File: src/rtl/store_buffer_if.sv
// store_buffer_if: commit, memory-drain and load-lookup signals of the store buffer
//   commit_*  : ROB commit port (valid, store flag, byte address, data, size)
//   full/empty/count : occupancy status
//   mem_*     : head entry request/grant towards data memory
//   ld_*      : MEM-stage forwarding lookup and its hit/data/conflict result
//   err_o     : sticky error flag
//   modport slave is the buffer, modport master is its environment
interface store_buffer_if #(
   parameter int DEPTH = 4,
   parameter int CNT_W = $clog2(DEPTH + 1)
);
   logic             commit_valid_i;
   logic             commit_store_i;
   logic [31:0]      commit_addr_i;
   logic [31:0]      commit_data_i;
   logic [1:0]       commit_size_i;
   logic             full_o;
   logic             empty_o;
   logic [CNT_W-1:0] count_o;
   logic             mem_req_o;
   logic [31:0]      mem_addr_o;
   logic [31:0]      mem_data_o;
   logic [3:0]       mem_be_o;
   logic             mem_gnt_i;
   logic             ld_valid_i;
   logic [31:0]      ld_addr_i;
   logic [1:0]       ld_size_i;
   logic             ld_hit_o;
   logic [31:0]      ld_data_o;
   logic             ld_conflict_o;
   logic             err_o;
   modport slave (
      input  commit_valid_i, commit_store_i, commit_addr_i, commit_data_i, commit_size_i,
      input  mem_gnt_i, ld_valid_i, ld_addr_i, ld_size_i,
      output full_o, empty_o, count_o, mem_req_o, mem_addr_o, mem_data_o, mem_be_o,
      output ld_hit_o, ld_data_o, ld_conflict_o, err_o
   );
   modport master (
      output commit_valid_i, commit_store_i, commit_addr_i, commit_data_i, commit_size_i,
      output mem_gnt_i, ld_valid_i, ld_addr_i, ld_size_i,
      input  full_o, empty_o, count_o, mem_req_o, mem_addr_o, mem_data_o, mem_be_o,
      input  ld_hit_o, ld_data_o, ld_conflict_o, err_o
   );
endinterface

File: src/rtl/store_buffer.sv
// store_buffer: in-order FIFO of committed stores with memory drain and load forwarding
//   clk_i  : clock
//   rstn_i : synchronous active-low reset
//   sb     : store_buffer_if.slave (commit port, memory request/grant, load lookup, status)
module store_buffer #(
   parameter int DEPTH = 4,
   parameter int CNT_W = $clog2(DEPTH + 1)
) (
   input logic           clk_i,
   input logic           rstn_i,
   store_buffer_if.slave sb
);
   localparam int PTR_W = $clog2(DEPTH);
   function automatic logic [3:0] be_of(input logic [1:0] a, input logic [1:0] sz);
      return sz == 2'd0 ? 4'b0001 << a : sz == 2'd1 ? (a[1] ? 4'b1100 : 4'b0011) : 4'b1111;
   endfunction
   function automatic logic [31:0] lane(input logic [1:0] sz, input logic [31:0] d);
      return sz == 2'd0 ? {4{d[7:0]}} : sz == 2'd1 ? {2{d[15:0]}} : d;
   endfunction
   function automatic logic bad(input logic [1:0] a, input logic [1:0] sz);
      return sz == 2'd3 || (sz == 2'd1 && a[0]) || (sz == 2'd2 && a != 2'd0);
   endfunction
   logic [29:0]      addr_q [DEPTH];
   logic [31:0]      data_q [DEPTH];
   logic [3:0]       be_q   [DEPTH];
   logic [DEPTH-1:0] valid_q;
   logic [PTR_W-1:0] head_q, tail_q, idx, yng;
   logic [CNT_W-1:0] count_q;
   logic             err_q, attempt, push, pop, full, empty, found, overlap, ld_bad, hit;
   logic [3:0]       ld_be;
   assign full    = count_q == CNT_W'(DEPTH);
   assign empty   = count_q == '0;
   assign attempt = sb.commit_valid_i & sb.commit_store_i;
   assign push    = attempt & ~full & ~bad(sb.commit_addr_i[1:0], sb.commit_size_i);
   assign pop     = ~empty & sb.mem_gnt_i;
   always_ff @(posedge clk_i) begin
      if (!rstn_i) begin
         head_q  <= '0;
         tail_q  <= '0;
         count_q <= '0;
         valid_q <= '0;
         err_q   <= 1'b0;
      end else begin
         if (push) begin
            addr_q[tail_q]  <= sb.commit_addr_i[31:2];
            data_q[tail_q]  <= lane(sb.commit_size_i, sb.commit_data_i);
            be_q[tail_q]    <= be_of(sb.commit_addr_i[1:0], sb.commit_size_i);
            valid_q[tail_q] <= 1'b1;
            tail_q          <= tail_q + PTR_W'(1);
         end
         if (pop) begin
            valid_q[head_q] <= 1'b0;
            head_q          <= head_q + PTR_W'(1);
         end
         count_q <= count_q + CNT_W'(push) - CNT_W'(pop);
         if (attempt && !push) err_q <= 1'b1;
      end
   end
   assign ld_be  = be_of(sb.ld_addr_i[1:0], sb.ld_size_i);
   assign ld_bad = bad(sb.ld_addr_i[1:0], sb.ld_size_i);
   // Walk oldest to youngest so the last match seen is the youngest one.
   always_comb begin
      found   = 1'b0;
      overlap = 1'b0;
      yng     = '0;
      idx     = '0;
      for (int k = 0; k < DEPTH; k++) begin
         idx = head_q + PTR_W'(k);
         if (valid_q[idx] && addr_q[idx] == sb.ld_addr_i[31:2]) begin
            found   = 1'b1;
            yng     = idx;
            overlap = overlap | (|(be_q[idx] & ld_be));
         end
      end
      hit = sb.ld_valid_i & found & ~ld_bad & ((be_q[yng] & ld_be) == ld_be);
   end
   assign sb.ld_hit_o      = hit;
   assign sb.ld_data_o     = hit ? data_q[yng] : '0;
   assign sb.ld_conflict_o = sb.ld_valid_i & ~hit & (ld_bad ? found : overlap);
   assign sb.full_o        = full;
   assign sb.empty_o       = empty;
   assign sb.count_o       = count_q;
   assign sb.err_o         = err_q;
   assign sb.mem_req_o     = ~empty;
   assign sb.mem_addr_o    = empty ? '0 : {addr_q[head_q], 2'b00};
   assign sb.mem_data_o    = empty ? '0 : data_q[head_q];
   assign sb.mem_be_o      = empty ? '0 : be_q[head_q];
endmodule
File: src/flat_wrapper.sv
// flat-port wrapper written by rule: the top's interface ports become plain ports
module store_buffer_flat 
#(
   parameter int DEPTH = 4,
   parameter int CNT_W = $clog2(DEPTH + 1)
)
  (clk_i, rstn_i, sb_commit_valid_i, sb_commit_store_i, sb_commit_addr_i, sb_commit_data_i, sb_commit_size_i, sb_mem_gnt_i, sb_ld_valid_i, sb_ld_addr_i, sb_ld_size_i, sb_full_o, sb_empty_o, sb_count_o, sb_mem_req_o, sb_mem_addr_o, sb_mem_data_o, sb_mem_be_o, sb_ld_hit_o, sb_ld_data_o, sb_ld_conflict_o, sb_err_o);
  store_buffer_if #(.DEPTH(DEPTH), .CNT_W(CNT_W)) sb_i ();
  input logic clk_i;
  input logic rstn_i;
  input wire logic [$bits(sb_i.commit_valid_i)-1:0] sb_commit_valid_i;
  input wire logic [$bits(sb_i.commit_store_i)-1:0] sb_commit_store_i;
  input wire logic [$bits(sb_i.commit_addr_i)-1:0] sb_commit_addr_i;
  input wire logic [$bits(sb_i.commit_data_i)-1:0] sb_commit_data_i;
  input wire logic [$bits(sb_i.commit_size_i)-1:0] sb_commit_size_i;
  input wire logic [$bits(sb_i.mem_gnt_i)-1:0] sb_mem_gnt_i;
  input wire logic [$bits(sb_i.ld_valid_i)-1:0] sb_ld_valid_i;
  input wire logic [$bits(sb_i.ld_addr_i)-1:0] sb_ld_addr_i;
  input wire logic [$bits(sb_i.ld_size_i)-1:0] sb_ld_size_i;
  output wire logic [$bits(sb_i.full_o)-1:0] sb_full_o;
  output wire logic [$bits(sb_i.empty_o)-1:0] sb_empty_o;
  output wire logic [$bits(sb_i.count_o)-1:0] sb_count_o;
  output wire logic [$bits(sb_i.mem_req_o)-1:0] sb_mem_req_o;
  output wire logic [$bits(sb_i.mem_addr_o)-1:0] sb_mem_addr_o;
  output wire logic [$bits(sb_i.mem_data_o)-1:0] sb_mem_data_o;
  output wire logic [$bits(sb_i.mem_be_o)-1:0] sb_mem_be_o;
  output wire logic [$bits(sb_i.ld_hit_o)-1:0] sb_ld_hit_o;
  output wire logic [$bits(sb_i.ld_data_o)-1:0] sb_ld_data_o;
  output wire logic [$bits(sb_i.ld_conflict_o)-1:0] sb_ld_conflict_o;
  output wire logic [$bits(sb_i.err_o)-1:0] sb_err_o;
  assign sb_i.commit_valid_i = sb_commit_valid_i;
  assign sb_i.commit_store_i = sb_commit_store_i;
  assign sb_i.commit_addr_i = sb_commit_addr_i;
  assign sb_i.commit_data_i = sb_commit_data_i;
  assign sb_i.commit_size_i = sb_commit_size_i;
  assign sb_i.mem_gnt_i = sb_mem_gnt_i;
  assign sb_i.ld_valid_i = sb_ld_valid_i;
  assign sb_i.ld_addr_i = sb_ld_addr_i;
  assign sb_i.ld_size_i = sb_ld_size_i;
  assign sb_full_o = sb_i.full_o;
  assign sb_empty_o = sb_i.empty_o;
  assign sb_count_o = sb_i.count_o;
  assign sb_mem_req_o = sb_i.mem_req_o;
  assign sb_mem_addr_o = sb_i.mem_addr_o;
  assign sb_mem_data_o = sb_i.mem_data_o;
  assign sb_mem_be_o = sb_i.mem_be_o;
  assign sb_ld_hit_o = sb_i.ld_hit_o;
  assign sb_ld_data_o = sb_i.ld_data_o;
  assign sb_ld_conflict_o = sb_i.ld_conflict_o;
  assign sb_err_o = sb_i.err_o;
  store_buffer #(.DEPTH(DEPTH), .CNT_W(CNT_W)) u_core (.clk_i(clk_i), .rstn_i(rstn_i), .sb(sb_i));
endmodule
File: config.mk
export PLATFORM = asap7
export DESIGN_NAME = store_buffer_flat
export DESIGN_NICKNAME = d
export VERILOG_FILES = /design/src/rtl/store_buffer_if.sv /design/src/rtl/store_buffer.sv /design/src/flat_wrapper.sv
export SDC_FILE = /design/constraint.sdc
export NUM_CORES = 1
export LEC_CHECK = 0
export BUFFER_PORTS_ARGS = -buffer_cell BUFx4_ASAP7_75t_R
export CAP_MARGIN = 5
export CORE_AREA = 1 1 27.8 28
export CORNER = TC
export DETAILED_ROUTE_END_ITERATION = 7
export DIE_AREA = 0 0 28.8 29
export SYNTH_ARGS = -nofsm -noshare
export SYNTH_HDL_FRONTEND = slang
export SYNTH_SLANG_ARGS = --single-unit
File: constraint.sdc
# times in ps, capacitances in fF
create_clock -name clk_i -period 860 [get_ports clk_i]
set_input_delay 172 -clock clk_i [delete_from_list [all_inputs] [get_ports clk_i]]
set_output_delay 172 -clock clk_i [all_outputs]
set_load 1 [all_outputs]
File: asap7_excerpts/config.mk
# Excerpt of asap7/config.mk
# The design's config.mk overrides what is set with ?=.
export DONT_USE_CELLS          = *x1p*_ASAP7* *xp*_ASAP7*
export DONT_USE_CELLS          += SDF* ICG*
export MIN_ROUTING_LAYER       ?= M2
export MIN_CLK_ROUTING_LAYER   ?= M4
export MAX_ROUTING_LAYER       ?= M7
File: asap7_excerpts/tech.lef
# Excerpt of asap7/lef/asap7_tech_1x_201209.lef
LAYER M1
  TYPE ROUTING ;
  DIRECTION VERTICAL ;
  PITCH 0.036 ;
  WIDTH 0.018 ;
END M1
LAYER M2
  TYPE ROUTING ;
  DIRECTION HORIZONTAL ;
  WIDTH 0.018 ;
  PITCH 0.045 0.036 ;
END M2
LAYER M3
  TYPE ROUTING ;
  DIRECTION VERTICAL ;
  PITCH 0.036 ;
  WIDTH 0.018 ;
END M3
LAYER M4
  TYPE ROUTING ;
  DIRECTION HORIZONTAL ;
  PITCH 0.048 ;
  WIDTH 0.024 ;
END M4
LAYER M5
  TYPE ROUTING ;
  DIRECTION VERTICAL ;
  PITCH 0.048 ;
  WIDTH 0.024 ;
END M5
LAYER M6
  TYPE ROUTING ;
  DIRECTION HORIZONTAL ;
  PITCH 0.064 ;
  WIDTH 0.032 ;
END M6
LAYER M7
  TYPE ROUTING ;
  DIRECTION VERTICAL ;
  PITCH 0.064 ;
  WIDTH 0.032 ;
  TYPE ROUTING ;
  DIRECTION VERTICAL ;
END M7
# Excerpt of asap7/lef/asap7sc7p5t_28_R_1x_220121a.lef
SITE asap7sc7p5t
  CLASS CORE ;
  SIZE 0.054 BY 0.270 ;
END asap7sc7p5t
File: asap7_excerpts/setRC.tcl
# Excerpt of asap7/setRC.tcl
# Resistance in kohm and capacitance in fF, per um of wire. Final timing uses extracted values instead.
set_layer_rc -layer M2 -resistance 4.62311E-02 -capacitance 1.84542E-01
set_layer_rc -layer M3 -resistance 3.63251E-02 -capacitance 1.53955E-01
set_layer_rc -layer M4 -resistance 2.03083E-02 -capacitance 1.89434E-01
set_layer_rc -layer M5 -resistance 1.93005E-02 -capacitance 1.71593E-01
set_layer_rc -layer M6 -resistance 1.18619E-02 -capacitance 1.76146E-01
set_layer_rc -layer M7 -resistance 1.25311E-02 -capacitance 1.47030E-01
set_wire_rc -signal -resistance 3.23151E-02 -capacitance 1.73323E-01
set_wire_rc -clock -resistance 5.13971E-02 -capacitance 1.44549E-01
File: asap7_excerpts/cells.lib
/* An excerpt, not the whole library; the values are those that the flow read. It holds, for a
   selection of cell families, the type with the most total area after synthesis of run 1. It also
   covers part of the worst setup path after synthesis of run 1. Delay tables are given for some
   arcs of that path. All files have the units and conditions of the first. Other cells, attributes
   and tables are omitted. */
/* asap7/lib/NLDM/asap7sc7p5t_AO_RVT_TT_nldm_211120.lib.gz */
library (asap7sc7p5t_AO_RVT_TT_nldm_211120) {
  delay_model : table_lookup;
  capacitive_load_unit (1,ff);
  leakage_power_unit : "1pW";
  time_unit : "1ps";
  voltage_unit : "1V";
  input_threshold_pct_fall : 50;
  input_threshold_pct_rise : 50;
  nom_temperature : 25;
  nom_voltage : 0.7;
  output_threshold_pct_fall : 50;
  output_threshold_pct_rise : 50;
  slew_lower_threshold_pct_fall : 10;
  slew_lower_threshold_pct_rise : 10;
  slew_upper_threshold_pct_fall : 90;
  slew_upper_threshold_pct_rise : 90;
  operating_conditions (PVT_0P7V_25C) {
    process : 1;
    temperature : 25;
    voltage : 0.7;
  }
  lu_table_template (delay_template_7x7_x1) {
    variable_1 : input_net_transition;
    variable_2 : total_output_net_capacitance;
  }
  cell (AO21x1_ASAP7_75t_R) {
    area : 0.08748;
    leakage_power () {
      value : 121.333;
    }
    pin (Y) {
      direction : output;
      function : "(A1 * A2) + (B)";
    }
    pin (A1) {
      direction : input;
      capacitance : 0.556025;
    }
    pin (A2) {
      direction : input;
      capacitance : 0.57002;
    }
    pin (B) {
      direction : input;
      capacitance : 0.570737;
    }
  }
  cell (AOI211x1_ASAP7_75t_R) {
    area : 0.17496;
    pin (Y) {
      direction : output;
      function : "(!A1 * !B * !C) + (!A2 * !B * !C)";
      timing () {
        related_pin : "A2";
        timing_sense : negative_unate;
        timing_type : combinational;
        cell_rise (delay_template_7x7_x1) {
          index_1 ("5, 10, 20, 40, 80, 160, 320");
          index_2 ("0.72, 1.44, 2.88, 5.76, 11.52, 23.04, 46.08");
          values ( \
            "13.2677, 17.5297, 25.923, 42.5993, 75.8704, 142.375, 275.38", \
            "14.4455, 18.7541, 27.1934, 43.895, 77.1908, 143.707, 276.725", \
            "16.4811, 20.8567, 29.3555, 46.1201, 79.4515, 145.955, 278.967", \
            "19.1619, 24.1677, 33.2664, 50.1145, 83.4904, 150.033, 282.976", \
            "22.8174, 28.764, 39.1324, 57.5489, 91.172, 157.531, 290.833", \
            "27.2067, 34.8141, 47.5876, 68.7963, 106.012, 173.239, 306.543", \
            "31.5892, 41.7852, 58.3029, 84.727, 128.055, 203.38, 338.349" \
          );
        }
      }
    }
    pin (A1) {
      direction : input;
      capacitance : 0.821352;
    }
    pin (A2) {
      direction : input;
      capacitance : 0.905058;
    }
    pin (B) {
      direction : input;
      capacitance : 0.880672;
    }
    pin (C) {
      direction : input;
      capacitance : 0.96419;
    }
  }
}
/* asap7/lib/NLDM/asap7sc7p5t_OA_RVT_TT_nldm_211120.lib.gz */
library (asap7sc7p5t_OA_RVT_TT_nldm_211120) {
  lu_table_template (delay_template_7x7_x1) {
    variable_1 : input_net_transition;
    variable_2 : total_output_net_capacitance;
  }
  cell (OAI21x1_ASAP7_75t_R) {
    area : 0.11664;
    pin (Y) {
      direction : output;
      function : "(!A1 * !A2) + (!B)";
      timing () {
        related_pin : "A2";
        timing_sense : negative_unate;
        timing_type : combinational;
        cell_rise (delay_template_7x7_x1) {
          index_1 ("5, 10, 20, 40, 80, 160, 320");
          index_2 ("0.72, 1.44, 2.88, 5.76, 11.52, 23.04, 46.08");
          values ( \
            "10.3322, 13.1683, 18.7966, 29.9517, 52.2451, 96.7766, 185.788", \
            "11.6909, 14.5349, 20.1832, 31.3675, 53.6559, 98.1501, 187.188", \
            "14.1583, 17.2087, 22.8561, 34.0502, 56.3046, 100.952, 189.98", \
            "17.7709, 21.4119, 27.9083, 39.3948, 61.8334, 106.403, 195.057", \
            "22.9054, 27.3503, 35.5232, 49.1045, 72.5953, 117.166, 206.036", \
            "29.9966, 36.0839, 46.4939, 63.1631, 91.4179, 138.746, 228.205", \
            "40.5997, 48.6266, 61.9226, 83.4973, 119.041, 175.968, 270.975" \
          );
        }
      }
    }
    pin (A1) {
      direction : input;
      capacitance : 1.1124;
    }
    pin (A2) {
      direction : input;
      capacitance : 0.952497;
    }
    pin (B) {
      direction : input;
      capacitance : 1.25069;
    }
  }
}
/* asap7/lib/NLDM/asap7sc7p5t_SEQ_RVT_TT_nldm_220123.lib */
library (asap7sc7p5t_SEQ_RVT_TT_nldm_220123) {
  cell (DFFHQNx1_ASAP7_75t_R) {
    area : 0.2916;
    leakage_power () {
      value : 229.737;
    }
    pin (QN) {
      direction : output;
      function : "IQN";
    }
    pin (CLK) {
      direction : input;
      capacitance : 0.474736;
    }
    pin (D) {
      direction : input;
      capacitance : 0.558822;
    }
    ff (IQN,IQNN) {
      clocked_on : "CLK";
      next_state : "!D";
    }
  }
}
/* asap7/lib/NLDM/asap7sc7p5t_SIMPLE_RVT_TT_nldm_211120.lib.gz */
library (asap7sc7p5t_SIMPLE_RVT_TT_nldm_211120) {
  lu_table_template (delay_template_7x7_x1) {
    variable_1 : input_net_transition;
    variable_2 : total_output_net_capacitance;
  }
  cell (AND2x2_ASAP7_75t_R) {
    area : 0.08748;
    leakage_power () {
      value : 149.786;
    }
    pin (Y) {
      direction : output;
      function : "(A * B)";
    }
    pin (A) {
      direction : input;
      capacitance : 0.483326;
    }
    pin (B) {
      direction : input;
      capacitance : 0.526322;
    }
  }
  cell (OR3x1_ASAP7_75t_R) {
    area : 0.08748;
    pin (Y) {
      direction : output;
      function : "(A) + (B) + (C)";
      timing () {
        related_pin : "C";
        timing_sense : positive_unate;
        timing_type : combinational;
        cell_fall (delay_template_7x7_x1) {
          index_1 ("5, 10, 20, 40, 80, 160, 320");
          index_2 ("0.72, 1.44, 2.88, 5.76, 11.52, 23.04, 46.08");
          values ( \
            "27.9606, 31.5357, 37.4773, 47.77, 66.8839, 104.335, 178.991", \
            "29.074, 32.6708, 38.621, 48.8835, 68.0187, 105.477, 180.134", \
            "31.1625, 34.7543, 40.6799, 50.9759, 70.111, 107.56, 182.219", \
            "34.8504, 38.4776, 44.4442, 54.7112, 73.8859, 111.315, 185.969", \
            "40.131, 43.9123, 50.0861, 60.5315, 79.814, 117.305, 191.944", \
            "47.9471, 51.9898, 58.5046, 69.3361, 88.8213, 126.511, 201.259", \
            "60.1479, 64.6324, 71.6151, 82.9485, 102.859, 140.383, 215.225" \
          );
        }
      }
    }
    pin (A) {
      direction : input;
      capacitance : 0.591509;
    }
    pin (B) {
      direction : input;
      capacitance : 0.553062;
    }
    pin (C) {
      direction : input;
      capacitance : 0.553348;
    }
  }
}
# After elaboration in Yosys (flattened, before gate mapping)
# Memories as Yosys holds them, arrays and structs flattened. A register that Yosys moved wholly into a read port is not among the register bits.
# Cells that the tools add are included.
word_totals:
  regBits: 12
  mem_bits_rw: 264
  in_bits: 106
  output_inout_bits: 109
  memories: 3
mem_list:
  columns: ["name", "depth", "word_bits", "read_ports", "rd_clocked_by_memory_dff", "wr", "line", "rtl"]
  rows:
  - ["u_core.data_q", 4, 32, 2, 1, 1, "store_buffer.sv:24", "logic [31:0] data_q [DEPTH];"]
  - ["u_core.addr_q", 4, 30, 4, 1, 1, "store_buffer.sv:23", "logic [29:0] addr_q [DEPTH];"]
  - ["u_core.be_q", 4, 4, 5, 1, 1, "store_buffer.sv:25", "logic [3:0] be_q [DEPTH];"]
classes:
  addsub: 6
  order_cmp: 7
  n_eq_ne: 12
  shift: 2
  mux: 49
  n_bitwise: 25
  n_reduce_logical: 25
ops:
  columns: ["op", "count"]
  rows:
  - ["$mux W32", 5]
  - ["$eq A30 B30 Y1", 4]
  - ["$mux W4", 10]
  - ["$and A4 B4 Y4", 6]
  - ["$mux W2", 10]
  - ["$mux W1", 18]
  - ["$reduce_or A4 Y1", 4]
  - ["$lt A2 B3 Y1 const B", 5]
  - ["$logic_and A1 B1 Y1", 11]
  - ["$and A1 B1 Y1", 9]
  - ["$bmux W1 S2", 4]
  - ["$eq A2 B2 Y1 const B", 4]
  - ["$shl A1 B2 Y4 const A", 2]
  - ["$not A1 Y1", 5]
  - ["$add A2 B1 Y2 const B", 2]
  - ["$add A2 B2 Y2 const B", 2]
  - ["$demux W1 S2", 2]
  - ["$eq A2 B1 Y1 const B", 2]
  - ["$eq A4 B4 Y1", 1]
  - ["$ge A2 B1 Y1 const B", 2]
  - ["$logic_not A2 Y1", 2]
  - ["$logic_or A1 B1 Y1", 4]
  - ["$not A4 Y4", 1]
  - ["$or A4 B4 Y4", 1]
  - ["7 further kinds", 10]

# Depth between registers and ports, before layout
# Gate-level depths: netlist of run 1.
depth:
  depth_word: 14
  depth_mapped: 19

# Worst setup path before layout of run 1
# OpenSTA, ideal clock, no wires.
synth_timing:
  path_type: "input -> output"
  start: "input port sb_ld_addr_i[26]"
  end: "output port sb_ld_data_o[10]"
  t_arrival_ps: 658.6
  required_ps: 688.0
  slack_ps: 29.4
  path_stages: 15
  cell_sequence: "BUFx2 -> INVx1 -> AO32x1 -> OR5x1 -> OR5x1 -> OR4x1 -> OR3x1 -> OAI21x1 -> BUFx3 -> OAI21x1 -> OR4x1 -> AO21x1 -> AOI211x1 -> BUFx2 -> OA211x2"
synth_between:
  elab_chain_cells: 11
synth_rtl:
  columns: ["element", "line", "rtl"]
  rows:
  - ["start, declared", "flat_wrapper.sv:18", "input wire logic [$bits(sb_i.ld_addr_i)-1:0] sb_ld_addr_i;"]
  - ["$eq A30 B30 Y1", "store_buffer.sv:69", "if (valid_q[idx] && addr_q[idx] == sb.ld_addr_i[31:2]) begin"]
  - ["$logic_and A1 B1 Y1", "store_buffer.sv:69", null]
  - ["$mux W2 (4 in series)", "store_buffer.sv:69", null]
  - ["$mem_v2 Z4 W4", null, null]
  - ["$and A4 B4 Y4", "store_buffer.sv:75", "hit = sb.ld_valid_i & found & ~ld_bad & ((be_q[yng] & ld_be) == ld_be);"]
  - ["$eq A4 B4 Y1", "store_buffer.sv:75", null]
  - ["$and A1 B1 Y1", "store_buffer.sv:75", null]
  - ["$mux W32 (*)", "store_buffer.sv:78", "assign sb.ld_data_o = hit ? data_q[yng] : '0;"]
  - ["end, declared", "flat_wrapper.sv:28", "output wire logic [$bits(sb_i.ld_data_o)-1:0] sb_ld_data_o;"]
# Mark *: on every way between the ends. The rest lies on a longest branch, timed or not.

# Final worst setup path of run 1
layout_timing:
  start: "register u_core.head_q[1]"
  end: "output port sb_ld_data_o[17]"
layout_between:
  elab_chain_cells: 12
layout_rtl:
  columns: ["element", "line", "rtl"]
  rows:
  - ["start, declared", "store_buffer.sv:27", "logic [PTR_W-1:0] head_q, tail_q, idx, yng;"]
  - ["start signal, assigned", "store_buffer.sv:53", "head_q <= head_q + PTR_W'(1);"]
  - ["$add A2 B1 Y2 / $bmux W1 S2 (equally long branches)", "store_buffer.sv:68, store_buffer.sv:69", null]
  - ["$mem_v2 Z4 W30, or another cell as far along", null, null]
  - ["$eq A30 B30 Y1, or another cell as far along", "store_buffer.sv:69", null]
  - ["$logic_and A1 B1 Y1 / $mux W2 (equally long branches)", "store_buffer.sv:69", null]
  - ["$mux W2 (3 in series)", "store_buffer.sv:69", null]
  - ["$mem_v2 Z4 W4", null, null]
  - ["$and A4 B4 Y4", "store_buffer.sv:75", null]
  - ["$eq A4 B4 Y1", "store_buffer.sv:75", null]
  - ["$and A1 B1 Y1", "store_buffer.sv:75", null]
  - ["$mux W32 (*)", "store_buffer.sv:78", null]
# Mark *: on every way between the ends. The rest lies on a longest branch, timed or not. The select of a mux whose other input is x is not followed.

# Cells and area after synthesis of run 1, for the excerpt's cell types
synth_cells_by_type:
  columns: ["lib_cell", "count", "total_area_um2"]
  rows:
  - ["DFFHQNx1", 278, 81.065]
  - ["AO21x1", 399, 34.905]
  - ["AND2x2", 313, 27.381]
  - ["OR3x1", 48, 4.199]
  - ["AOI211x1", 13, 2.274]
  - ["OAI21x1", 18, 2.100]
  - ["other types (33)", 1766, 167.291]
  - ["all cells", 2835, 319.215]

# Slew, load and delay along the worst setup path after synthesis of run 1
# OpenSTA, ideal clock, no wires.
synth_launch:
  path_type: "input -> output"
  input_arrival_ps: 172.0
synth_path_arcs:
  columns: ["lib_cell", "pins", "edge_in_out", "input_transition_ps", "load_fF", "arc_delay_ps"]
  rows:
  - ["BUFx2", "A -> Y", "rise -> rise", 0.0, 6.95, 27.1]
  - ["INVx1", "A -> Y", "rise -> fall", 34.0, 2.81, 22.4]
  - ["AO32x1", "A1 -> Y", "fall -> fall", 25.9, 0.51, 30.8]
  - ["OR5x1", "E -> Y", "fall -> fall", 10.6, 0.51, 45.3]
  - ["OR5x1", "E -> Y", "fall -> fall", 14.6, 1.13, 50.0]
  - ["OR4x1", "D -> Y", "fall -> fall", 19.3, 2.37, 47.8]
  - ["OR3x1", "C -> Y", "fall -> fall", 25.4, 1.51, 36.0]
  - ["OAI21x1", "A2 -> Y", "fall -> rise", 17.7, 3.84, 26.0]
  - ["BUFx3", "A -> Y", "rise -> rise", 42.2, 8.11, 36.0]
  - ["OAI21x1", "A1 -> Y", "rise -> fall", 28.3, 0.57, 10.9]
  - ["OR4x1", "D -> Y", "fall -> fall", 13.1, 0.57, 37.4]
  - ["AO21x1", "A2 -> Y", "fall -> fall", 13.0, 0.91, 22.0]
  - ["AOI211x1", "A2 -> Y", "fall -> rise", 11.2, 3.32, 30.0]
  - ["BUFx2", "A -> Y", "rise -> rise", 51.7, 4.04, 35.7]
  - ["OA211x2", "C -> Y", "rise -> rise", 22.6, 1.00, 29.3]
synth_capture:
  t_arrival_ps: 658.6
  required_ps: 688.0
  slack_ps: 29.4

==> impl_results.md, run 1 <==
- Initial DRT Pass Iterations: 4
- FF/Latch Area: 81.2 um^2
- Die area: 835 um^2
- CP Max Fanout: 40
- Biggest cell delay along the critical path: 69 ps
- I/O pin cnt: 215
- Port Buf Inserts: 212
- Via count: 27.7k
- Drt drc: 0
- Buf/Inv on CP: 5
- Flops & latches, synth: 278
- Top_reg_cell synth: DFFHQNx1
- Vias in the first global route: 23.5k
- Die X: 28.8 um
- Clock transition at path regs: 21 ps
- R2R depth: 12
- Largest net degree at the start of global routing: 84
- Crit path kind: flop to primary output
- Comb power frac: 0.597
- WL/cell: 3.19 um
- Longest Clk Path Bufs: 3
- M4 WL: 1370 um
- Seq/Total Area, Yosys: 0.254
- Via density: 8.49
- Tmin final: 946 ps
- Clock network power share: 0.131
- RSZ-0062 raised after global routing: true
- Antenna Cells: 0
- CTS root buf: BUFx8
- Worst Path Arrival: 774 ps
- Core area: 714 um^2
- Reg-to-Reg End: u_core.sb.count_o[2]
- CTS tree: built
- Die height: 29 um
- Skew final: 9.13 ps
- P_sw: 0.000887 W
- Yosys cell types: 39
- Routability Congestion: 0.654
- Worst path depth: 17
- Clk Latency, worst-skew pair: 93 ps
- PnR worst setup slack: -85.6 ps
- Placement Setup Slack: -34.2 ps
- Antenna viol nets, final: 0
- Worst path required time: 688 ps
- Failing checks: setup timing
- Routed wl M3: 4650 um
- CP startpoint: u_core.head_q[1]
- GRT Total Usage: 0.143
- Syn Inst Count: 2835
- Cell Rows: 99
- Net Sw Frac: 0.376
- TritonCTS Buffers: 18
- First-pass GRT wire length: 14700 um
- Final nets: 3113
- Seq pwr share: 0.271
- Worst Hold Class: flop to flop
- Critical-path cell list: BUFx6f, BUFx10, NOR2x1, OA211x2, AO21x1, AO21x1, OR5x1, OR5x1, BUFx6f, AO21x1, AO22x2, AND2x2, OA21x2, OA33x2, BUFx4f, OA211x2, BUFx6f
- Syn Area/Cell: 0.113 um^2
- Hold slack: 68.1 ps
- Crit share post-route: 1.10
- DP HPWL: 7450 um
- VDD IR-drop max: 3310 uV
- Placed instance area: 346 um^2
- Slowest cell on crit path: DFFHQNx3
- Synthesis Warnings: 1
- Drt initial violations: 657
- Crit path capture type: primary output
- Final WL: 10400 um
- M2 WL: 4110 um
- PwrDens: 6540 mW/mm^2
- RR Startpoint: u_core.sb.count_o[1]
- Rel. slew slack: 0.0878
- Synth async-reset ratio: 0
- Final setup viols: 34
- Layout area overhead: 13.1%
- Multi-input logic area: 212 um^2
- Worst path top cell family by delay: compound AO/OA/AOI/OAI gates
- Mapped cell area: 319 um^2
- Total global routing overflow: 0
- Slew Limit Fails: 0
- Initial Util: 0.447
- Filler cells: 3787
- CTS Sinks: 278
- Max Clk Rate: 1060 MHz
- Final Hold Viols: 0
- Setup crit start kind: flop
- Power Internal: 0.00147 W
- Post-route cell area: 361 um^2
- Status: finished with violations
- H-Tree Depth: 1
- Worst setup path endpoint: sb_ld_data_o[17]
- FF-to-FF setup slack: 314 ps
- Hold bufs inserted after CTS: 0
- Slew @ Worst Pin: 292 ps
- LEAKAGE: 380 nW
- Max-cap viol count: 0
- Proportion of layout cells with a drive suffix above 1: 0.457
metrics by stage:
stage	power (W)	TNS [ps]	cells	util
after floorplan	0.00168	0	2836	-
after global placement	0.00199	-800	3201	0.484
after detailed placement	0.00200	-920	3201	0.484
after CTS	0.00234	-2135	3259	0.503
after global routing	0.00242	-3013	3266	0.505
final	0.00236	-2782	3266	0.505
power groups by stage:
stage | Sequential [W] | Combinational (W) | Clock [W]
finish | 0.000640 | 0.00141 | 0.000310
global route | 0.000646 | 0.00145 | 0.000322
CTS | 0.000640 | 0.00139 | 0.000310
detailed placement | 0.000652 | 0.00134 | 0
global placement | 0.000651 | 0.00134 | 0
floorplan | 0.000636 | 0.00105 | 0
final cells by class:
type                       instances  share of cell area
clock buffer                      27              0.0181
clock inverter                     5             0.00198
inverter                         192              0.0239
multi-input combinational       2130               0.588
sequential                       278               0.225
tap                              248              0.0200
tie                                2            0.000242
timing repair buffer             384               0.122
sequential cells by signal, summed over array words and instances (netlist names), named ones only:
name and cells:
u_core.data_q 128, u_core.addr_q 120, u_core.be_q 16, u_core.valid_q 4, u_core.sb.count_o 3, u_core.head_q 2, u_core.tail_q 2, u_core.sb.err_o 1
cell usage after synthesis (all sizes together), types with 5 or more instances:
cell type,instances,area [um^2]
AO21,399,34.9
AND2,313,27.4
NAND2,295,25.8
DFFHQN,278,81.1
OA21,239,24.4
BUF,234,17.8
OA211,209,24.4
NOR2,203,17.8
INV,192,8.41
OR2,74,6.47
XNOR2,73,11.7
AND3,49,4.29
OR3,48,4.20
AOI21,25,2.92
OR4,21,2.14
OAI22,20,2.92
OAI21,18,2.10
XOR2,17,2.73
AO32,15,1.75
AND4,14,1.43
AOI211,13,2.27
AOI22,12,1.75
NOR3,12,1.92
OR5,12,1.40
AO221,11,1.60
AO22,11,1.44
AND5,9,1.05
NAND3,5,0.802
worst min-delay path by stage:
stage	depth (start not counted)	to	slack (ps)	start
2_1_floorplan	2	u_core.data_q[3][0]	66	u_core.data_q[3][0]
5_1_grt	2	u_core.sb.err_o	70	u_core.sb.err_o
4_1_cts	2	u_core.data_q[3][2]	68	u_core.data_q[3][2]
3_3_place_gp	2	u_core.data_q[3][4]	68	u_core.data_q[3][4]
6_report	2	u_core.data_q[3][4]	68	u_core.data_q[3][4]
3_5_place_dp	2	u_core.data_q[3][4]	68	u_core.data_q[3][4]
cells by family after synthesis:
kind of cell / count (synthesis) / share of synthesized area
other: 1 / 0.000137
AO/OA/AOI/OAI: 984 / 0.321
adder cells (fa/ha/maj): 1 / 0.000639
buffers and inverters: 426 / 0.0822
AND/OR/NAND/NOR: 1055 / 0.297
flip-flops: 278 / 0.254
XOR/XNOR: 90 / 0.0452
metal layers:
| metal | global-route usage | vias up | share of wire |
|---|---|---|---|
| M6 | 0 | 0 | 0.00029 |
| M1 | - | 9999 | - |
| M2 | 0.359 | 15200 | 0.39 |
| M5 | 0.0272 | 4 | 0.029 |
| M4 | 0.0431 | 241 | 0.13 |
| M7 | 0 | - | 0 |
| M3 | 0.270 | 2243 | 0.45 |
worst register-to-register path: cells and delay by family (launching register included):
family                   cells  stage delay [ps]
AND/OR/NAND/NOR              5              203
buffers and inverters        3              130
flip-flops                   1               72
XOR/XNOR                     2               70
adder cells (fa/ha/maj)      1               31
AO/OA/AOI/OAI                1               30
cell usage in the layout, fill, tap and decap left out, types with 73 or more instances in the layout:
cell type and count:
NOR2x1 203, BUFx4 181, AO21x1 382, NAND2x1 294, OA211x2 209, INVx1 187, OR2x2 74, BUFx6f 75
OA21x2 239, XNOR2x2 73, DFFHQNx1 274, AND2x2 310, BUFx3 96
timing repair:
action / CTS / global route
hold endpoints to repair: 0 / 0
setup buffers: 17 / 2
resized for setup: 109 / 37
setup endpoints to repair: 34 / 34
gates cloned: 9 / 5
pin swaps: 23 / 17
Note: power is estimated with default switching activity, not from simulation.
==> inputs of run 2 (changes only) <==
--- a/config.mk
+++ b/config.mk
@@ -5,12 +5,14 @@
 export SDC_FILE = /design/constraint.sdc
 export NUM_CORES = 1
 export LEC_CHECK = 0
+export ABC_CLOCK_PERIOD_IN_PS = 860
 export BUFFER_PORTS_ARGS = -buffer_cell BUFx4_ASAP7_75t_R
 export CAP_MARGIN = 5
 export CORE_AREA = 1 1 27.8 28
 export CORNER = TC
 export DETAILED_ROUTE_END_ITERATION = 7
 export DIE_AREA = 0 0 28.8 29
+export REMOVE_ABC_BUFFERS = 1
 export SYNTH_ARGS = -nofsm -noshare
 export SYNTH_HDL_FRONTEND = slang
 export SYNTH_SLANG_ARGS = --single-unit
==> impl_results.md, run 2 (synthesis results as in run 1) <==
- Largest Register: u_core.data_q
- Final Hold Viols: 0
- Final nets: 3112
- DP HPWL: 6960 um
- CTS Sinks: 278
- Initial Util: 0.447
- Leading cell type in the layout, fill and taps excluded: AO21x1
- Worst path top cell family by delay: compound AO/OA/AOI/OAI gates
- Global-route M2 utilization: 0.311
- Drt initial violations: 639
- Clock transition at path regs: 14 ps
- Slew Limit Fails: 0
- Slowest cell on crit path: OA211x2
- LEAKAGE: 383 nW
- Setup crit start kind: flop
- Filler cells: 3912
- Crit path kind: flop to primary output
- Tmin final: 933 ps
- H-Tree Depth: 1
- Worst Path Arrival: 761 ps
- FF-to-FF setup slack: 393 ps
- Die area: 835 um^2
- VDD IR-drop max: 3600 uV
- Hold slack: 68.1 ps
- Placed instance area: 345 um^2
- Port Buf Inserts: 212
- RR Startpoint: u_core.sb.count_o[1]
- Critical-path cell list: BUFx12f, OA211x2, AO21x1, AO21x1, OR4x1, OR4x1, OR3x1, OAI21x1, BUFx6f, AOI22x1, AND2x2, OA21x2, OA33x2, BUFx6f, OA211x2, BUFx6f
- Routability Congestion: 0.630
- Via density: 8.30
- PnR worst setup slack: -72.8 ps
- Core area: 714 um^2
- Initial DRT Pass Iterations: 4
- M4 Resource Use GR: 0.0301
- CTS tree: built
- Failing checks: setup timing
- Longest Clk Path Bufs: 3
- Skew final: 6.83 ps
- Final WL: 10000 um
- Rel. slew slack: 0.132
- Largest net degree at the start of global routing: 92
- Crit path capture type: primary output
- Most Crowded Layer GR: M2
- Max-cap viol count: 0
- Buf/Inv on CP: 4
- Proportion of layout cells with a drive suffix above 1: 0.458
- Worst Hold Depth: 2
- Die height: 29 um
- CP dominant cell by count: BUFx6f
- Crit share post-route: 1.08
- CP Max Fanout: 47
- Antenna viol nets, final: 0
- First-pass GRT wire length: 14100 um
- Layout area overhead: 13.4%
- Worst setup path endpoint: sb_ld_data_o[25]
- Biggest cell delay along the critical path: 75 ps
- WL/cell: 3.07 um
- Number of flip-flops under the largest register name: 128
- Slew @ Worst Pin: 278 ps
- Final setup viols: 34
- Drt drc: 0
- Worst Hold Class: flop to flop
- GR Util M3: 0.291
- GRT Total Usage: 0.135
- PwrDens: 6520 mW/mm^2
- Largest regs: u_core.data_q: 128 flops, u_core.addr_q: 120 flops, u_core.be_q: 16 flops
- Total global routing overflow: 0
- Post-route cell area: 362 um^2
- I/O pin cnt: 215
- TritonCTS Buffers: 19
- Vias in the first global route: 23.3k
- Min-delay src: u_core.sb.err_o
- R2R depth: 7
- Most frequent cells in the layout: 383 x AO21x1, 310 x AND2x2, 293 x NAND2x1
- Cell Rows: 99
- CTS root buf: BUFx8
- Fin Setup TNS: -2268 ps
- RSZ-0062 raised after global routing: true
- Worst path depth: 16
- Worst path required time: 688 ps
- Clk Latency, worst-skew pair: 90 ps
- Max Clk Rate: 1070 MHz
- Via count: 27.1k
- Placement Setup Slack: -26.2 ps
- Die X: 28.8 um
- Status: finished with violations
- Reg-to-Reg End: u_core.addr_q[0][8]
- Antenna Cells: 0
-- run 2: cell types whose count changed in the layout (fill, tap and decap cells not counted), moves of 2 or more --
cell     change
BUFx16f      +2
BUFx12f      +6
NOR2x2       +2
BUFx3        +4
BUFx6f      -13
BUFx10       -2
BUFx24       +2
BUFx2        -2
NOR2x1       -2
BUFx4        +3
-- run 2: through the flow --
stage / utilization / instances / total power [W]
2_1_floorplan: - / 2602 / 0.00171
3_3_place_gp: 0.483 / 3191 / 0.00198
3_5_place_dp: 0.483 / 3191 / 0.00198
4_1_cts: 0.498 / 3232 / 0.00232
5_1_grt: 0.506 / 3264 / 0.00242
6_report: 0.506 / 3264 / 0.00236
-- run 2: final cells by class --
type	count	area (um^2)	area share
multi-input cells	2130	213	0.587
flip-flops and latches	278	81.2	0.224
repair buffers	382	44.7	0.123
inverters	192	8.50	0.0235
clock buffers	30	7.44	0.0205
well taps	248	7.23	0.0200
clock inverters	2	0.219	0.000604
tie cells	2	0.0875	0.000242
-- run 2: metal layers --
layer | part of all wire | wire, um | vias up
M7 | 0 | 0 | -
M6 | 0 | 0 | 0
M5 | 0.027 | 269 | 0
M4 | 0.11 | 1050 | 204
M3 | 0.50 | 4980 | 1833
M2 | 0.37 | 3710 | 15100
M1 | - | - | 9996
-- run 2: worst min-delay path by stage --
stage | endpoint
after floorplan | u_core.data_q[3][0]
after global placement | u_core.sb.err_o
final | u_core.sb.err_o
after detailed placement | u_core.sb.err_o
after global routing | u_core.sb.err_o
after CTS | u_core.sb.err_o
-- run 2: power by group --
part,switching [W],total (W),leakage [nW],internal (W)
Clock,0.000149,0.000329,11.6,0.000180
Sequential,0.000106,0.000641,62.1,0.000534
Combinational,0.000609,0.00139,309,0.000780
Total,0.000864,0.00236,383,0.00149
-- run 2: what timing repair did --
item | CTS | global route
setup buffers | 6 | 25
hold buffers | 0 | 0
pin swaps | 19 | 32
gates cloned | 3 | 8
endpoints found under the setup margin | 34 | 34
endpoints found under the hold margin | 0 | 0
resized for setup | 53 | 88
-- run 2: worst min-delay path: stages (launching register included) --
cell and delay (ps):
DFFHQNx1 48, INVx1 10, OA21x2 23
==> inputs of run 3 (changes only) <==
--- a/config.mk
+++ b/config.mk
@@ -5,13 +5,14 @@
 export SDC_FILE = /design/constraint.sdc
 export NUM_CORES = 1
 export LEC_CHECK = 0
+export ABC_AREA = 1
 export ABC_CLOCK_PERIOD_IN_PS = 860
 export BUFFER_PORTS_ARGS = -buffer_cell BUFx4_ASAP7_75t_R
 export CAP_MARGIN = 5
-export CORE_AREA = 1 1 27.8 28
+export CORE_AREA = 1 1 31.8 32
 export CORNER = TC
 export DETAILED_ROUTE_END_ITERATION = 7
-export DIE_AREA = 0 0 28.8 29
+export DIE_AREA = 0 0 32.8 33
 export REMOVE_ABC_BUFFERS = 1
 export SYNTH_ARGS = -nofsm -noshare
 export SYNTH_HDL_FRONTEND = slang
==> impl_results.md, run 3 <==
- Status: finished with violations
- Failing checks: setup timing
- Largest net degree at the start of global routing: 70
- Layout Utilization: 0.505
- Worst Path Arrival: 740 ps
- Flops & latches, synth: 278
- Slew Limit Fails: 0
- Drt initial violations: 659
- CTS tree: built
- Via count: 35.6k
- Layout area overhead: 12.6%
- Setup crit start kind: flop
- R2R depth: 8
- Post-synth top area cell: DFFHQNx1
- Most frequent cells in the layout: 731 x NOR2x1, 618 x NAND2x1, 493 x AO21x1
- Synthesis Warnings: 1
- Mapped cell area: 424 um^2
- Core area: 946 um^2
- Final setup viols: 34
- Crit path kind: flop to primary output
- WL/cell: 2.97 um
- Simple-gate share of the synthesized area: 0.399
- Synth async-reset ratio: 0
- Die X: 32.8 um
- Syn Inst Count: 3966
- I/O pin cnt: 215
- Slew @ Worst Pin: 298 ps
- Top_reg_cell synth: DFFHQNx1
- Area contributors post-synth: DFFHQNx1 19%, NOR2x1 16%, NAND2x1 13%
- Cell Rows: 114
- RSZ-0062 raised after global routing: true
- Die height: 33 um
- Proportion of layout cells with a drive suffix above 1: 0.183
- CTS root buf: BUFx8
- Most common cell in the netlist: NOR2x1
- Buf/Inv on CP: 8
- Max-cap viol count: 0
- Longest Clk Path Bufs: 3
- Number of flip-flops under the largest register name: 128
- Vias in the first global route: 30.6k
- Worst Hold Depth: 2
- DP HPWL: 9710 um
- Rel. slew slack: 0.0703
- Yosys cell types: 40
- Min-delay src: u_core.sb.err_o
- Critical-path cell list: BUFx6f, XOR2x2, BUFx6f, BUFx16f, BUFx4f, NAND2x1, AOI21x1, NOR2x1, NAND2x1, INVx1, NAND2x1, NOR2x1, NAND2x1, NOR2x1, AOI21x1, NAND2x1, NAND2x2, BUFx6f, BUFx16f, NOR2x1, OA21x2, AOI21x1, NOR3x2, BUFx6f
- Clk Latency, worst-skew pair: 96 ps
- H-Tree Depth: 1
- Antenna viol nets, final: 0
- Sink of the worst hold path: u_core.sb.err_o
- Largest family of logic cells by synthesized area: simple AND/OR/NAND/NOR gates
- Tmin final: 912 ps
- Syn Area/Cell: 0.107 um^2
- GRT Total Usage: 0.143
- First-pass GRT wire length: 18900 um
- Total global routing overflow: 0
- Worst Hold Class: flop to flop
- LEAKAGE: 449 nW
- PnR worst setup slack: -51.8 ps
- Skew final: 9.50 ps
- CTS Sinks: 278
- Post-synthesis compound-gate area fraction: 0.309
- Crit share post-route: 1.06
- Crit path capture type: primary output
- Tot Pwr: 0.00331 W
- Adder-Cell Fraction of Synth Area: 0.000481
- Initial Util: 0.448
- Filler cells: 5396
- FF/Latch Area: 81.2 um^2
- Max Clk Rate: 1100 MHz
- Port Buf Inserts: 212
- Final nets: 4284
- Antenna Cells: 0
- Via density: 7.95
- Largest Register: u_core.data_q
- Worst path required time: 688 ps
- PwrDens: 6940 mW/mm^2
- CP dominant cell by count: NAND2x1
- Die area: 0.00108 mm^2
- Yosys top cell area share: 0.191
- CP Max Fanout: 43
- Biggest cell delay along the critical path: 79 ps
- Reg-to-Reg End: u_core.addr_q[1][16]
- Post-synth top cells: 754 x NOR2x1, 632 x NAND2x1, 493 x AO21x1
- Largest regs: u_core.data_q: 128 flops, u_core.addr_q: 120 flops, u_core.be_q: 16 flops
- Initial DRT Pass Iterations: 6
- XOR/XNOR share of the synthesized area: 0.00983
- TritonCTS Buffers: 19
- VDD IR-drop max: 3190 uV
- Worst path depth: 24
- Final WL: 13300 um
- Final Hold Viols: 0
- Routability Congestion: 0.661
- FF-to-FF setup slack: 424 ps
- Multi-input logic area: 307 um^2
- Leading cell type in the layout, fill and taps excluded: NOR2x1
- Worst path top cell family by delay: simple AND/OR/NAND/NOR gates
- RR Startpoint: u_core.sb.count_o[1]
- Hold slack: 68.1 ps
- Clock transition at path regs: 17 ps
- Drt drc: 0
- Seq/Total Area, Yosys: 0.191
- Slowest cell on crit path: DFFHQNx3
-- run 3: cell families (layout without fill, tap and decap cells) --
| family | count (synthesis) | after routing |
|---|---|---|
| and+or+nand+nor | 1794 | 1794 |
| AOI/OAI and AO/OA | 1247 | 1247 |
| buffers and inverters | 619 | 840 |
| DFF | 278 | 278 |
| xor gates and xnor gates | 26 | 26 |
| adders and majority gates | 1 | 1 |
| other | 1 | 2 |
-- run 3: timing repair --
| item | 4_1_cts | 5_1_grt |
|---|---|---|
| endpoints found under the hold margin | 0 | 0 |
| pin swaps | 38 | 66 |
| gates cloned | 10 | 2 |
| resized for setup | 138 | 92 |
| setup buffers | 67 | 35 |
| endpoints found under the setup margin | 34 | 34 |
| hold buffers | 0 | 0 |
-- run 3: area by class of cell --
class                      count  share of cell area
multi-input combinational   3068               0.643
clock inverter                 3            0.000672
timing repair buffer         472               0.121
sequential                   278               0.170
tap                          286              0.0175
clock buffer                  29              0.0164
inverter                     336              0.0316
tie                            2            0.000183
-- run 3: where the power goes --
group	total [W]	internal, W	switching (W)	leakage [nW]
sequential	0.000630	0.000531	0.0000987	62.2
clock	0.000347	0.000193	0.000154	12.5
combinational	0.00234	0.000949	0.00139	375
-- run 3: worst max-delay path by stage --
stage                           startpoint                to  slack, ps
after CTS                 u_core.head_q[0]  sb_ld_data_o[24]        -37
after floorplan           u_core.head_q[0]   sb_ld_data_o[0]      -2546
after global routing      u_core.head_q[1]  sb_ld_data_o[31]        -66
final                     u_core.head_q[1]  sb_ld_data_o[26]        -52
after detailed placement  sb_ld_addr_i[14]  sb_ld_data_o[28]         14
after global placement    sb_ld_addr_i[14]  sb_ld_data_o[28]         17
-- run 3: worst min-delay path: cells and delay by family, from the launching register on --
family,cells,cell delay (ps)
AOI/OAI and AO/OA,1,23
buffers and inverters,1,10
DFF,1,48
-- run 3: through the flow --
step                      setup slack [ps]  setup TNS [ps]  std cells  cell area [um^2]
after global routing                 -66.0           -2042       4474               478
final                                -51.8           -1415       4474               478
after CTS                            -37.2           -1022       4440               471
after global placement                16.7               0       4331               448
after detailed placement              14.2               0       4331               448
after floorplan                      -2546         -161624       3684               401
-- run 3: routing by layer --
layer  global-route usage  up-vias  routed length, um
M7                0.00103        -                 10
M6              0.0000570        2                  2
M5                 0.0220        4                340
M4                 0.0328      213               1530
M3                  0.299     2316               6530
M2                  0.335    19700               4870
M1                      -    13400                  -
